### config.mk
export PLATFORM = asap7
export DESIGN_NAME = led_pattern_gen
export DESIGN_NICKNAME = d
export VERILOG_FILES = /design/src/rtl/led_pattern_gen.sv
export SDC_FILE = /design/constraint.sdc
export NUM_CORES = 1
export LEC_CHECK = 0
export BUFFER_PORTS_ARGS = -buffer_cell BUFx4_ASAP7_75t_R
export CAP_MARGIN = 40
export CORE_MARGIN = 1.2
export CORE_UTILIZATION = 66
export CORNER = WC
export DETAILED_ROUTE_END_ITERATION = 8
export PLACE_DENSITY = 0.95
export SLEW_MARGIN = 25
export SYNTH_ARGS = -nofsm -noshare
export SYNTH_HDL_FRONTEND = slang
export SYNTH_SLANG_ARGS = --single-unit
### constraint.sdc
# times in ps, capacitances in fF
create_clock -name clk -period 1530 [get_ports clk]
set_input_delay 459 -clock clk [delete_from_list [all_inputs] [get_ports clk]]
set_output_delay 459 -clock clk [all_outputs]
set_load 1 [all_outputs]
### src/rtl/led_pattern_gen.sv
// led_pattern_gen: prescaled LED pattern generator (binary up/down, Gray, bounce)
module led_pattern_gen #(
  parameter int WIDTH      = 6,
  parameter int WAIT_TIME  = 5000000,
  parameter int ACTIVE_LOW = 1
) (
  input  logic             clk,
  input  logic             reset,
  input  logic             enable,
  input  logic [1:0]       mode,
  input  logic             step,
  output logic [WIDTH-1:0] led,
  output logic             tick
);
  localparam int PW = $clog2(WAIT_TIME);
  localparam int SW = (WIDTH > 1) ? $clog2(WIDTH) : 1;
  localparam logic [PW-1:0] LAST = PW'(WAIT_TIME - 1);
  localparam logic [SW-1:0] TOP = SW'(WIDTH - 1);
  localparam logic [WIDTH-1:0] MASK = (ACTIVE_LOW != 0) ? '1 : '0;
  logic [PW-1:0]    presc_q, presc_d;
  logic [WIDTH-1:0] cnt_q, cnt_d, led_q, pat_d;
  logic [SW-1:0]    pos_q, pos_d, pos_n;
  logic [1:0]       mode_q;
  logic             dir_q, dir_d, dir_n, tick_q, chg, adv, bounce;
  // mode change clears all state and suppresses any advance in that cycle
  always_comb begin
    chg     = mode != mode_q;
    adv     = !chg && (enable ? presc_q == LAST : step);
    bounce  = mode == 2'b11;
    presc_d = chg ? '0 : !enable ? presc_q : (presc_q == LAST) ? '0 : presc_q + PW'(1);
    pos_n   = (WIDTH == 1) ? '0 : dir_q ? pos_q - SW'(1) : pos_q + SW'(1);
    dir_n   = ((!dir_q && pos_n == TOP) || (dir_q && pos_n == '0)) ? ~dir_q : dir_q;
    cnt_d   = chg ? '0 : (!adv || bounce) ? cnt_q : (mode == 2'b01) ? cnt_q - WIDTH'(1) : cnt_q + WIDTH'(1);
    pos_d   = chg ? '0 : (adv && bounce) ? pos_n : pos_q;
    dir_d   = chg ? 1'b0 : (adv && bounce) ? dir_n : dir_q;
    pat_d   = bounce ? WIDTH'(1) << pos_d : (mode == 2'b10) ? cnt_d ^ (cnt_d >> 1) : cnt_d;
  end
  always_ff @(posedge clk) begin
    if (reset) begin
      presc_q <= '0;
      cnt_q   <= '0;
      pos_q   <= '0;
      dir_q   <= 1'b0;
      tick_q  <= 1'b0;
      mode_q  <= mode;
      led_q   <= MASK;
    end else begin
      presc_q <= presc_d;
      cnt_q   <= cnt_d;
      pos_q   <= pos_d;
      dir_q   <= dir_d;
      tick_q  <= adv;
      mode_q  <= mode;
      led_q   <= pat_d ^ MASK;
    end
  end
  assign led  = led_q;
  assign tick = tick_q;
endmodule

-- Word level (Yosys, flattened, before mapping)
Cells that the tools add are included.
- logic and storage cells: 44
- bits in read-only memories: 0
- output and inout bits: 7
- memories: 0
- bits in registers: 42
- RAM bits: 0
- bits in latches: 0
- reduce and logical (&&, ||, !) cells: 12
- $mul: 0
- div/mod/pow operators: 0
- bitwise logic cells: 3
- equal/unequal tests: 6
- mux-type cells: 10
- $lt $le $gt $ge: 0
- shifts and indexed selects: 1
- $add $sub $neg: 5
- operator list (kind ; number):
    $mux W6 ; 5
    $add A23 B1 Y23 const B ; 1
    $eq A23 B23 Y1 const B ; 1
    $mux W23 ; 1
    $mux W3 ; 3
    $add A6 B1 Y6 const B ; 1
    $not A6 Y6 ; 1
    $shl A1 B3 Y6 const A ; 1
    $sub A6 B1 Y6 const B ; 1
    $xor A6 B5 Y6 ; 1
    $eq A2 B2 Y1 const B ; 2
    $logic_and A1 B1 Y1 ; 4
    $add A3 B1 Y3 const B ; 1
    $eq A3 B3 Y1 const B ; 1
    $logic_not A1 Y1 ; 3
    $logic_not A3 Y1 ; 1
    $sub A3 B1 Y3 const B ; 1
    $eq A2 B1 Y1 const B ; 1
    $logic_or A1 B1 Y1 ; 2
    $ne A2 B2 Y1 ; 1
    $reduce_and A2 Y1 ; 1
    $reduce_or A2 Y1 ; 1
    $mux W1 ; 1
    $not A1 Y1 ; 1

-- Longest topological paths before layout
Gate-level depths: netlist of the first run.
- depth in word-level cells: 11
- depth in mapped cells: 11
- mapped depth without buffers: 10

-- Least setup slack after synthesis of the first run
No wires, ideal clock.
- path type: input -> register
- from: in mode[1]
- to: reg led_q[3] (netlist: led[3])
- data arrival time: 946.9 ps
- path slack: 553.7 ps
- cell stages on the path: 11
- cells stage by stage: BUFx2 -> INVx1 -> AND2x2 -> FAx1 -> AND5x1 -> AO21x1 -> XOR2x2 -> AND4x1 -> OR4x1 -> XNOR2x2 -> AO22x1
- word-level cells in the longest chain between the ends: 11
- elaborated cells between the ends (all ways): 19
- ends and longest elaborated chain (what ; RTL line ; source):
    start: declaration ; 10 ; input logic [1:0] mode,
    $ne A2 B2 Y1 ; 27 ; chg = mode != mode_q;
    $logic_not A1 Y1 ; 28 ; adv = !chg && (enable ? presc_q == LAST : step);
    $logic_and A1 B1 Y1 ; 28 ;
    $logic_not A1 Y1 ; 33 ; cnt_d = chg ? '0 : (!adv || bounce) ? cnt_q : (mode == 2'b01) ? cnt_q - WIDTH'(1) : cnt_q + WIDTH'(1);
    $logic_or A1 B1 Y1 ; 33 ;
    $mux W6 (2 in series) ; 33 ;
    $xor A6 B5 Y6 ; 36 ; pat_d = bounce ? WIDTH'(1) << pos_d : (mode == 2'b10) ? cnt_d ^ (cnt_d >> 1) : cnt_d;
    $mux W6 ; 36 ;
    $mux W6 (*) ; 36 ;
    $not A6 Y6 (no line) (*) ; n/a ;
    end signal: assignment ; 54 ; led_q <= pat_d ^ MASK;
    end: declaration ; 21 ; logic [WIDTH-1:0] cnt_q, cnt_d, led_q, pat_d;
Every way passes the cells marked *; elsewhere a longest branch is shown, timed or not.
A chain may end at the register's enable or synchronous reset.

==> impl_summary.txt, run 1 <==
----------------------------------------------------
[Cells and area]
  Final net count ... 286
  Inserted Diodes ... 0
  Count of non-filler cells in the finished layout ... 332
  Share of cells above drive strength 1 ... 25.71%
  Finished layout cell area ... 37.47 um2
  Area grow syn2layout ... 9.314%

[Power]
  Leakage power total ... 456.9 nW
  Worst voltage drop across the vdd grid ... 0.4224 mV
  Pwr/cell area ... 1337 mW/mm2

[Yosys]
  Basic-gate share of the synthesized area counting and, or, nand and nor cells ... 39.30%
  Synth Instances ... 269
  Fraction of registers with async set/reset ... 0%
  Synth top area cells ... DFFHQNx1_ASAP7_75t_R 36%, AND3x1_ASAP7_75t_R 6.9%, NAND2x1_ASAP7_75t_R 5.1%
  #FFs+latches synth ... 42
  Largest family of logic cells by synthesized area ... simple AND/OR/NAND/NOR gates
  Top cell types by occurrence after synthesis ... 42 x DFFHQNx1_ASAP7_75t_R, 27 x AND3x1_ASAP7_75t_R, 25 x INVx1_ASAP7_75t_R, 20 x NAND2x1_ASAP7_75t_R, 17 x OR3x1_ASAP7_75t_R
  Unique cell type count in the Yosys netlist ... 26
  Adder-cell share of the synthesized area ... 0.5955%
  Xor-xnor portion of the synthesized cell area ... 7.954%
  Net count after synthesis ... 276
  Share of the yosys chip area belonging to registers ... 35.73%
  Synth warn ... 1
  Compound-gate portion of the synthesized area ... 11.31%
  Cell taking the most area after synthesis ... DFFHQNx1_ASAP7_75t_R
  Post-synth top area share ... 35.73%
  Primary FF master, synth ... DFFHQNx1_ASAP7_75t_R
  Post-Syn Area per Cell ... 0.1274 um2
  Count leader, synth ... DFFHQNx1_ASAP7_75t_R
  Synthesized cell area ... 34.28 um2

[Global routing]
  Number of global-route vias before repair ... 2,245
  Global-route usage over all layers ... 7.787%
  Grt total ovfl ... 0
  Wire length of the first global-routing pass ... 935 um
  Maximum number of pins on one net before global-route repair ... 18

[Timing]
  Final hold slack ... 95.48 ps
  Final setup fails ... 0
  Tcrit/Tclk final ... 61.85%
  Total count of max-transition violations in the final report ... 0
  Fin crit period ... 946.3 ps
  Relative slew slack ... 43.69%
  Maximum clock frequency ... 1057 MHz
  Setup repair after global routing missed its margin ... no
  Final total negative setup slack ... 0 ps
  Actual slew at the worst max-slew pin ... 180.2 ps
  Number of failing hold endpoints at the final stage ... 0
  Maximum clock skew at final layout ... 9.318 ps
  Final critical-path setup slack ... 583.7 ps

[Worst setup path]
  Worst Path Max Fanout ... 6
  Crit path buffers/inverters ... 2
  Path length in cells of the critical path ... 9
  Startpoint type of the worst setup path ... input port
  Data required time at the worst endpoint ... 1589 ps
  Number of cell instances on the worst register-to-register path ... 8
  Category of the critical setup timing path ... in2reg
  Cell type group with the largest total delay on the critical path ... simple AND/OR/NAND/NOR gates
  Endpoint type of the worst setup path ... flip-flop
  Most common cell on crit path ... OR5x1_ASAP7_75t_R
  Crit path largest cell delay ... 96 ps
  Critical path arrival ... 1005 ps
  Crit-path slowest cell ... OR5x1_ASAP7_75t_R
  Cells along the critical path ... BUFx4 -> INVx1 -> OR5x1 -> OR5x1 -> OR5x1 -> OR4x1 -> OR4x1 -> NAND2x1 -> AND3x1

[Floorplanning]
  Top Ports ... 13
  Die area ... 92.28 um2
  Starting utilization of the core area ... 68.50%
  Chip Width ... 9.606 um
  Area of the core ... 50.04 um2
  Die Span Y ... 9.606 um
  Placement row count ... 26

[Clock tree]
  Clock-pin slew on the worst setup and hold paths ... 65 ps
  Number of clock sinks ... 42
  Max Buffers Root-to-Sink ... 2
  Number of gates resized after cts ... 0
  Clock tree from TritonCTS ... done
  Number of H-tree levels ... 2
  Root Buffer Master ... BUFx2_ASAP7_75t_R
  Number of CTS-inserted buffers ... 5
  Hold buffers post-CTS ... 0
  Clock insertion delay at the later pin of the skew report ... 84 ps
  Post CTS Setup Buffer Count ... 0

[Place]
  DP Worst Slack ... 498.2 ps
  Number of buffers inserted by port buffering ... 12
  Placed Instances ... 324
  Routability congestion estimate ... 0.4899
  Placed Area ... 36.36 um2
  Half-perimeter wire length of the detailed placement result ... 413.2 um

[Routing]
  Vias ... 2,398
  Number of remaining DRC errors ... 0
  Vias/cell ... 7.223
  Drt total wl ... 548 um
  Iter 0 DRT Violations ... 50
  Final antenna-violating net count ... 0
  Router iterations before antenna repair ... 4
  Per-cell routed wire length ... 1.651 um

[Min path]
  Class of the worst hold path ... reg2reg
  Worst hold path cell count ... 2

[Run status]
  Result of the run ... finished, final reports clean

[Run]
  Number of max-cap violations ... 0

----------------------------------------------------
-- per-stage QoR --
| stage | util, % | total power, mW |
|---|---|---|
| 2_1_floorplan | - | 0.03130 |
| 3_3_place_gp | 72.67 | 0.03199 |
| 3_5_place_dp | 72.67 | 0.03205 |
| 4_1_cts | 74.88 | 0.05009 |
| 5_1_grt | 74.88 | 0.05118 |
| 6_report | 74.88 | 0.05010 |
-- where the power goes --
group	internal, mW	switching [mW]
Clock	0.0103	0.00880
Sequential	0.0257	0.000168
Combinational	0.00194	0.00275
Total	0.0379	0.0117
-- worst reg2reg max path: stages, from the launching register on --
cell,delay (ps)
DFFHQNx1_ASAP7_75t_R,105
OR2x2_ASAP7_75t_R,47
OR5x1_ASAP7_75t_R,100
OR5x1_ASAP7_75t_R,97
OR5x1_ASAP7_75t_R,96
OR4x1_ASAP7_75t_R,82
OR4x1_ASAP7_75t_R,67
NAND2x1_ASAP7_75t_R,18
AND3x1_ASAP7_75t_R,38
-- layout make-up --
cell class | instances | area [um2]
multi-input combinational | 193 | 20.28
fill | 220 | 12.57
sequential | 42 | 12.25
tap | 52 | 1.516
timing repair buffer | 12 | 1.225
inverter | 25 | 1.094
clock buffer | 7 | 1.006
clock inverter | 1 | 0.1021
-- routing by layer --
layer | wire length, um | vias to the layer above | global-route usage [%]
M7 | 0 | - | 0
M6 | 0 | 0 | 0
M5 | 8 | 0 | 1.747
M4 | 52 | 21 | 2.313
M3 | 283 | 153 | 16.70
M2 | 203 | 1263 | 16.67
M1 | - | 961 | -
-- placed cells by master, fill, tap and decap left out, drive strengths merged, types with 2 or more instances in the layout --
cell	instances
OAI21	6
AOI21	5
XOR2	8
AND4	11
AO21	9
OR3	17
BUF	19
OR4	10
NAND2	20
OA21	5
NOR3	3
XNOR2	9
INV	26
OR5	6
DFFHQN	42
AO22	2
NAND3	2
AND3	27
NOR2	14
AND5	7
OA211	2
AND2	16
OA31	3
OR2	9
-- flip-flops by register name, summed over array words and instances (netlist names) --
signal and count:
cnt_q 6, pos_q 3, dir_q 1, led 6, presc_q 23, tick 1, mode_q 2
-- path summary, 6_finish.rpt --
path,from,end,slack (ps)
worst min register to register,presc_q[4]$_SDFFE_PP0P_,presc_q[4]$_SDFFE_PP0P_,95
worst max register to register,presc_q[1]$_SDFFE_PP0P_,presc_q[21]$_SDFFE_PP0P_,857
worst min-delay path,presc_q[4]$_SDFFE_PP0P_,presc_q[4]$_SDFFE_PP0P_,95
worst max-delay path,enable,presc_q[21]$_SDFFE_PP0P_,584
-- cell families after synthesis --
group	after synthesis
AOI/OAI and AO/OA	33
xor gates and xnor gates	17
adders and majority gates	1
buffers and inverters	34
DFF	42
and+or+nand+nor	142
Note: power is estimated with default switching activity, not from simulation.
==> inputs of run 2 (changes only) <==
--- a/config.mk
+++ b/config.mk
@@ -8,10 +8,10 @@
 export BUFFER_PORTS_ARGS = -buffer_cell BUFx4_ASAP7_75t_R
 export CAP_MARGIN = 40
 export CORE_MARGIN = 1.2
-export CORE_UTILIZATION = 66
+export CORE_UTILIZATION = 61
 export CORNER = WC
 export DETAILED_ROUTE_END_ITERATION = 8
-export PLACE_DENSITY = 0.95
+export PLACE_DENSITY = 0.9
 export SLEW_MARGIN = 25
 export SYNTH_ARGS = -nofsm -noshare
 export SYNTH_HDL_FRONTEND = slang
==> constraint.sdc (replaced) <==
# times in ps, capacitances in fF
create_clock -name clk -period 960 [get_ports clk]
set_input_delay 288 -clock clk [delete_from_list [all_inputs] [get_ports clk]]
set_output_delay 288 -clock clk [all_outputs]
set_load 1 [all_outputs]
==> impl_summary.txt, run 2 (synthesis results as in run 1) <==
----------------------------------------------------
[Run status]
  Result of the run ... finished, final reports clean (unchanged)

[Worst setup path]
  Reg-to-reg startpoint ... presc_q[1]$_SDFFE_PP0P_ (unchanged)
  Data required time at the worst endpoint ... 1017 ps (was 1589 ps)
  Path length in cells of the critical path ... 9 (unchanged)
  Critical path arrival ... 830 ps (was 1005 ps)
  Capturing point of the worst reg2reg path ... presc_q[21]$_SDFFE_PP0P_ (unchanged)
  Crit path buffers/inverters ... 2 (unchanged)
  Most common cell on crit path ... OR5x1_ASAP7_75t_R (unchanged)
  Worst Path Max Fanout ... 6 (unchanged)
  Endpoint type of the worst setup path ... flip-flop (unchanged)
  Cell type group with the largest total delay on the critical path ... simple AND/OR/NAND/NOR gates (unchanged)
  Cells along the critical path ... BUFx4 -> INVx1 -> OR5x1 -> OR5x1 -> OR5x1 -> OR4x1 -> OR4x1 -> NAND2x1 -> AND3x1 (unchanged)
  Number of cell instances on the worst register-to-register path ... 8 (unchanged)
  Crit-path slowest cell ... OR5x1_ASAP7_75t_R (unchanged)
  Crit path largest cell delay ... 97 ps (was 96 ps)
  Reg-to-reg slack, setup ... 291 ps (was 857 ps)
  Category of the critical setup timing path ... in2reg (unchanged)
  Startpoint type of the worst setup path ... input port (unchanged)

[Global routing]
  M2 GRT Util ... 17.30% (was 16.67%)
  Number of global-route vias before repair ... 2,099 (was 2,245)
  M4 Track Usage GR ... 2.097% (was 2.313%)
  Maximum number of pins on one net before global-route repair ... 18 (unchanged)
  Global-route usage over all layers ... 7.106% (was 7.787%)
  Layer carrying the most global-route usage ... M2 (was M3)
  Grt total ovfl ... 0 (unchanged)
  GR M3 Demand/Resource ... 13.21% (was 16.70%)
  Wire length of the first global-routing pass ... 925 um (was 935 um)

[Floorplanning]
  Chip Width ... 9.896 um (was 9.606 um)
  Area of the core ... 54.33 um2 (was 50.04 um2)
  Top Ports ... 13 (unchanged)
  Die area ... 97.93 um2 (was 92.28 um2)
  Placement row count ... 27 (was 26)
  Die Span Y ... 9.896 um (was 9.606 um)
  Starting utilization of the core area ... 63.10% (was 68.50%)

[Cells and area]
  Area grow syn2layout ... 8.463% (was 9.314%)
  Leading cell types in the layout, fill and taps excluded ... 42 x DFFHQNx1_ASAP7_75t_R, 27 x AND3x1_ASAP7_75t_R, 25 x INVx1_ASAP7_75t_R, 20 x NAND2x1_ASAP7_75t_R, 17 x OR3x1_ASAP7_75t_R (unchanged)
  Flip-flop count of the largest register after layout ... 23 (unchanged)
  End-of-flow core utilization ... 68.44% (was 74.88%)
  Final net count ... 286 (unchanged)
  Commonest non-fill, non-tap cell in the layout ... DFFHQNx1_ASAP7_75t_R (unchanged)
  Inserted Diodes ... 0 (unchanged)
  Top register by number of flip-flops ... presc_q (unchanged)
  Share of cells above drive strength 1 ... 25.71% (unchanged)
  Fill cell count ... 276 (was 220)

[Clock tree]
  Number of clock sinks ... 42 (unchanged)
  Clock-pin slew on the worst setup and hold paths ... 56 ps (was 65 ps)
  Clock tree from TritonCTS ... done (unchanged)
  Post CTS Setup Buffer Count ... 0 (unchanged)
  Hold buffers post-CTS ... 0 (unchanged)
  Number of CTS-inserted buffers ... 5 (unchanged)
  Max Buffers Root-to-Sink ... 2 (unchanged)
  Number of H-tree levels ... 2 (unchanged)
  Number of gates resized after cts ... 0 (unchanged)
  Root Buffer Master ... BUFx2_ASAP7_75t_R (unchanged)
  Clock insertion delay at the later pin of the skew report ... 82 ps (was 84 ps)

[Routing]
  Vias/cell ... 7.003 (was 7.223)
  Router iterations before antenna repair ... 4 (unchanged)
  Number of remaining DRC errors ... 0 (unchanged)
  Final antenna-violating net count ... 0 (unchanged)
  Per-cell routed wire length ... 1.611 um (was 1.651 um)
  M2 layer wirelength in the final routing ... 227 um (was 203 um)
  Iter 0 DRT Violations ... 65 (was 50)
  Drt total wl ... 538 um (was 548 um)
  M3 wire len ... 254 um (was 283 um)
  Vias ... 2,339 (was 2,398)
  M4 WL post-DR ... 47 um (was 52 um)

[Timing]
  Tcrit/Tclk final ... 80.48%
  Number of failing hold endpoints at the final stage ... 0 (unchanged)
  Fin crit period ... 772.6 ps
  Setup repair after global routing missed its margin ... no (unchanged)
  Total count of max-transition violations in the final report ... 0 (unchanged)
  Maximum clock frequency ... 1294 MHz
  Final total negative setup slack ... 0 ps (unchanged)
  Final setup fails ... 0 (unchanged)
  Relative slew slack ... 40.51% (was 43.69%)
  Actual slew at the worst max-slew pin ... 190.4 ps (was 180.2 ps)
  Maximum clock skew at final layout ... 8.015 ps (was 9.318 ps)

[Place]
  Number of buffers inserted by port buffering ... 12 (unchanged)
  Half-perimeter wire length of the detailed placement result ... 397.3 um (was 413.2 um)
  Routability congestion estimate ... 0.5214 (was 0.4899)

[Power]
  Combinational fraction of design power ... 11.0% (was 10.0%)
  Worst voltage drop across the vdd grid ... 0.5070 mV (was 0.4224 mV)
  Relative contribution of the clock network to total power ... 31.1% (was 38.1%)
  Net Sw Power ... 0.01707 mW (was 0.01172 mW)
  Sw Ratio ... 23.93% (was 23.39%)
  Fraction of power consumed by sequential logic ... 57.9% (was 51.9%)
  Total internal power ... 0.05383 mW (was 0.03792 mW)
  Leakage power total ... 448.0 nW (was 456.9 nW)
  Pwr/cell area ... 1919 mW/mm2 (was 1337 mW/mm2)

[Min path]
  Class of the worst hold path ... reg2reg (unchanged)
  Min-Delay Startpoint ... presc_q[2]$_SDFFE_PP0P_ (was presc_q[4]$_SDFFE_PP0P_)
  Min-Delay Endpoint ... presc_q[2]$_SDFFE_PP0P_ (was presc_q[4]$_SDFFE_PP0P_)
  Worst hold path cell count ... 2 (unchanged)

[Run]
  Number of max-cap violations ... 0 (unchanged)

----------------------------------------------------
## run 2: cell count changes in the layout (fill, tap and decap cells not counted)
cell,before,now
INVx5_ASAP7_75t_R,1,0
BUFx2_ASAP7_75t_R,5,6
BUFx4f_ASAP7_75t_R,0,1
BUFx24_ASAP7_75t_R,1,0
## run 2: stage by stage
step | std cells | instance area (um2) | setup WS (ps) | hold WS (ps) | power [mW]
global route | 334 | 37.18 | 173.7 | 102.5 | 0.07296
CTS | 334 | 37.18 | 189.0 | 100.7 | 0.07154
floorplan | 269 | 34.28 | 154.7 | 92.97 | 0.04964
global placement | 326 | 36.42 | 106.2 | 97.28 | 0.05072
finish | 334 | 37.18 | 187.4 | 101.0 | 0.07136
detailed placement | 326 | 36.42 | 101.0 | 99.57 | 0.05084
## run 2: how the worst max path moves through the flow
stage / startpoint / to / slack (ps)
5_1_grt: enable / presc_q[21]$_SDFFE_PP0P_ / 174
6_report: enable / presc_q[21]$_SDFFE_PP0P_ / 187
3_5_place_dp: enable / presc_q[21]$_SDFFE_PP0P_ / 101
3_3_place_gp: enable / presc_q[21]$_SDFFE_PP0P_ / 106
4_1_cts: enable / presc_q[21]$_SDFFE_PP0P_ / 189
2_1_floorplan: mode[1] / led[3]$_SDFF_PP1_ / 155
## run 2: per-layer routing
metal / share of wire (%) / vias up
M7: 0 / -
M5: 1.5 / 0
M2: 42 / 1249
M1: - / 961
M6: 0 / 0
M3: 47 / 116
M4: 8.7 / 13
## run 2: power groups by stage
| stage | Sequential [mW] | Combinational, mW | Clock, mW |
|---|---|---|---|
| 6_report | 0.0413 | 0.00784 | 0.0222 |
| 5_1_grt | 0.0413 | 0.00818 | 0.0234 |
| 4_1_cts | 0.0413 | 0.00778 | 0.0225 |
| 3_5_place_dp | 0.0431 | 0.00777 | 0 |
| 3_3_place_gp | 0.0431 | 0.00766 | 0 |
| 2_1_floorplan | 0.0430 | 0.00662 | 0 |
## run 2: cell type report
cell class              count  area, um2  share of cell area (%)
clock buffers               8     0.7582                   2.039
inverters                  25      1.094                   2.941
flip-flops and latches     42      12.25                   32.94
repair buffers             12      1.225                   3.294
multi-input cells         193      20.28                   54.55
well taps                  54      1.575                   4.235
## run 2: worst reg2reg max path, stage delays in order, from the launching register on
cell and delay [ps]:
DFFHQNx1_ASAP7_75t_R 103, OR2x2_ASAP7_75t_R 47, OR5x1_ASAP7_75t_R 100, OR5x1_ASAP7_75t_R 94
OR5x1_ASAP7_75t_R 97, OR4x1_ASAP7_75t_R 83, OR4x1_ASAP7_75t_R 67, NAND2x1_ASAP7_75t_R 18
AND3x1_ASAP7_75t_R 38
==> inputs of run 3 (changes only) <==
--- a/config.mk
+++ b/config.mk
@@ -8,10 +8,10 @@
 export BUFFER_PORTS_ARGS = -buffer_cell BUFx4_ASAP7_75t_R
 export CAP_MARGIN = 40
 export CORE_MARGIN = 1.2
-export CORE_UTILIZATION = 61
+export CORE_UTILIZATION = 55
 export CORNER = WC
 export DETAILED_ROUTE_END_ITERATION = 8
-export PLACE_DENSITY = 0.9
+export PLACE_DENSITY = 0.87
 export SLEW_MARGIN = 25
 export SYNTH_ARGS = -nofsm -noshare
 export SYNTH_HDL_FRONTEND = slang
==> constraint.sdc (replaced) <==
# times in ps, capacitances in fF
create_clock -name clk -period 700 [get_ports clk]
set_input_delay 210 -clock clk [delete_from_list [all_inputs] [get_ports clk]]
set_output_delay 210 -clock clk [all_outputs]
set_load 1 [all_outputs]
==> impl_summary.txt, run 3 (synthesis results as in run 1) <==
----------------------------------------------------
[Timing]
  Final total negative setup slack ... 0 ps (unchanged)
  Setup repair after global routing missed its margin ... no (unchanged)
  Relative slew slack ... 40.50% (was 40.51%)
  Number of failing hold endpoints at the final stage ... 0 (unchanged)
  Tcrit/Tclk final ... 88.30%
  Actual slew at the worst max-slew pin ... 190.4 ps (about the same)
  Fin crit period ... 618.1 ps
  Maximum clock frequency ... 1618 MHz
  Total count of max-transition violations in the final report ... 0 (unchanged)
  Maximum clock skew at final layout ... 9.627 ps (was 8.015 ps)
  Final setup fails ... 0 (unchanged)

[Run status]
  Result of the run ... finished, final reports clean (unchanged)

[Cells and area]
  Flip-flop count of the largest register after layout ... 23 (unchanged)
  Area grow syn2layout ... 13.23% (was 8.463%)
  Leading cell types in the layout, fill and taps excluded ... 42 x DFFHQNx1_ASAP7_75t_R, 27 x AND3x1_ASAP7_75t_R, 27 x BUFx2_ASAP7_75t_R, 23 x INVx1_ASAP7_75t_R, 20 x NAND2x1_ASAP7_75t_R (was 42 x DFFHQNx1_ASAP7_75t_R, 27 x AND3x1_ASAP7_75t_R, 25 x INVx1_ASAP7_75t_R, 20 x NAND2x1_ASAP7_75t_R, 17 x OR3x1_ASAP7_75t_R)
  Sequential cell area ... 12.25 um2 (unchanged)
  Commonest non-fill, non-tap cell in the layout ... DFFHQNx1_ASAP7_75t_R (unchanged)
  Fill cell count ... 305 (was 276)
  Share of cells above drive strength 1 ... 31.56% (was 25.71%)
  Final net count ... 308 (was 286)
  Top register by number of flip-flops ... presc_q (unchanged)
  End-of-flow core utilization ... 65.57% (was 68.44%)
  Inserted Diodes ... 0 (unchanged)
  Area taken by multi-input logic gates ... 20.28 um2 (unchanged)

[Floorplanning]
  Die area ... 106.0 um2 (was 97.93 um2)
  Starting utilization of the core area ... 57.91% (was 63.10%)
  Die Span Y ... 10.29 um (was 9.896 um)
  Placement row count ... 28 (was 27)
  Chip Width ... 10.29 um (was 9.896 um)
  Top Ports ... 13 (unchanged)
  Area of the core ... 59.19 um2 (was 54.33 um2)

[Routing]
  M3 wire len ... 268 um (was 254 um)
  Router iterations before antenna repair ... 4 (unchanged)
  Vias/cell ... 6.779 (was 7.003)
  M4 WL post-DR ... 38 um (was 47 um)
  Drt total wl ... 564 um (was 538 um)
  Vias ... 2,420 (was 2,339)
  Final antenna-violating net count ... 0 (unchanged)
  Number of remaining DRC errors ... 0 (unchanged)
  Per-cell routed wire length ... 1.580 um (was 1.611 um)
  M2 layer wirelength in the final routing ... 247 um (was 227 um)
  Iter 0 DRT Violations ... 25 (was 65)

[Worst setup path]
  Timing startpoint of the critical path ... enable (unchanged)
  Data required time at the worst endpoint ... 756 ps (was 1017 ps)
  Endpoint type of the worst setup path ... flip-flop (unchanged)
  Critical path arrival ... 674 ps (was 830 ps)
  Category of the critical setup timing path ... in2reg (unchanged)
  Crit-path slowest cell ... OR5x1_ASAP7_75t_R (unchanged)
  Crit path largest cell delay ... 82 ps (was 97 ps)
  Cells along the critical path ... BUFx4 -> INVx11 -> OR5x1 -> BUFx2 -> NOR2x1 -> AO21x1 -> BUFx2 -> AND4x1 -> OR3x1 -> XNOR2x2 -> OAI22x1 (was BUFx4 -> INVx1 -> OR5x1 -> OR5x1 -> OR5x1 -> OR4x1 -> OR4x1 -> NAND2x1 -> AND3x1)
  Worst Path Max Fanout ... 4 (was 6)
  Reg-to-reg startpoint ... presc_q[16]$_SDFFE_PP0P_ (was presc_q[1]$_SDFFE_PP0P_)
  Most common cell on crit path ... BUFx2_ASAP7_75t_R (was OR5x1_ASAP7_75t_R)
  Startpoint type of the worst setup path ... input port (unchanged)

[Clock tree]
  Root Buffer Master ... BUFx2_ASAP7_75t_R (unchanged)
  Hold buffers post-CTS ... 0 (unchanged)
  Number of gates resized after cts ... 0 (unchanged)
  Clock insertion delay at the later pin of the skew report ... 82 ps (about the same)
  Clock tree from TritonCTS ... done (unchanged)
  Number of CTS-inserted buffers ... 5 (unchanged)
  Number of H-tree levels ... 2 (unchanged)
  Number of clock sinks ... 42 (unchanged)
  Post CTS Setup Buffer Count ... 0 (unchanged)
  Clock-pin slew on the worst setup and hold paths ... 59 ps (was 56 ps)
  Max Buffers Root-to-Sink ... 2 (unchanged)

[Global routing]
  Global-route usage over all layers ... 6.564% (was 7.106%)
  Wire length of the first global-routing pass ... 947 um (was 925 um)
  Maximum number of pins on one net before global-route repair ... 18 (unchanged)
  Grt total ovfl ... 0 (unchanged)
  Number of global-route vias before repair ... 2,213 (was 2,099)

[Power]
  Worst voltage drop across the vdd grid ... 0.7068 mV (was 0.5070 mV)
  Pwr/cell area ... 2426 mW/mm2 (was 1919 mW/mm2)
  Leakage power total ... 478.4 nW (was 448.0 nW)

[Run]
  Number of max-cap violations ... 0 (unchanged)

[Min path]
  Class of the worst hold path ... reg2reg (unchanged)
  Min-Delay Startpoint ... presc_q[4]$_SDFFE_PP0P_ (was presc_q[2]$_SDFFE_PP0P_)

[Place]
  Routability congestion estimate ... 0.5593 (was 0.5214)
  Number of buffers inserted by port buffering ... 12 (unchanged)
  Half-perimeter wire length of the detailed placement result ... 428.1 um (was 397.3 um)

----------------------------------------------------
run 3: critical path, delay by kind of cell:
kind / cells / cell delay, ps
AO/OA/AOI/OAI: 2 / 71
buffers and inverters: 4 / 141
XOR/XNOR: 1 / 56
AND/OR/NAND/NOR: 4 / 195
run 3: stage by stage:
step / instances / hold slack, ps / power (mW) / area (um2) / worst slack (ps)
after floorplan: 269 / 92.97 / 0.06808 / 34.47 / -4.396
after global placement: 350 / 96.65 / 0.07061 / 38.26 / 1.843
after detailed placement: 350 / 96.74 / 0.07076 / 38.26 / -1.748
after CTS: 357 / 96.23 / 0.09419 / 38.81 / 84.47
after global routing: 357 / 101.1 / 0.09656 / 38.81 / 75.21
final: 357 / 96.52 / 0.09416 / 38.81 / 81.90
run 3: area by class of cell:
class / count / share of cell area [%]
Multi-Input combinational cell: 193 / 52.25
Sequential cell: 42 / 31.56
Timing Repair Buffer: 34 / 7.288
Tap cell: 56 / 4.207
Inverter: 25 / 3.268
Clock buffer: 6 / 1.240
Clock inverter: 1 / 0.1878
run 3: power by group:
group	internal [mW]	switching (mW)
Combinational	0.00503	0.00643
Sequential	0.0561	0.000376
Clock	0.00825	0.0175
run 3: worst paths after layout:
| path | to | slack [ps] | depth (start not counted) |
|---|---|---|---|
| max reg2reg | led[2]$_SDFF_PP1_ | 108 | 9 |
| min reg2reg | presc_q[4]$_SDFFE_PP0P_ | 97 | 2 |
| min | presc_q[4]$_SDFFE_PP0P_ | 97 | 2 |
| max | led[2]$_SDFF_PP1_ | 82 | 11 |
run 3: layer usage:
metal | part of all wire (%) | GRT usage, %
M3 | 48 | 12.70
M6 | 0 | 0
M2 | 44 | 15.65
M4 | 6.7 | 1.339
M5 | 1.6 | 2.082
M7 | 0 | 0
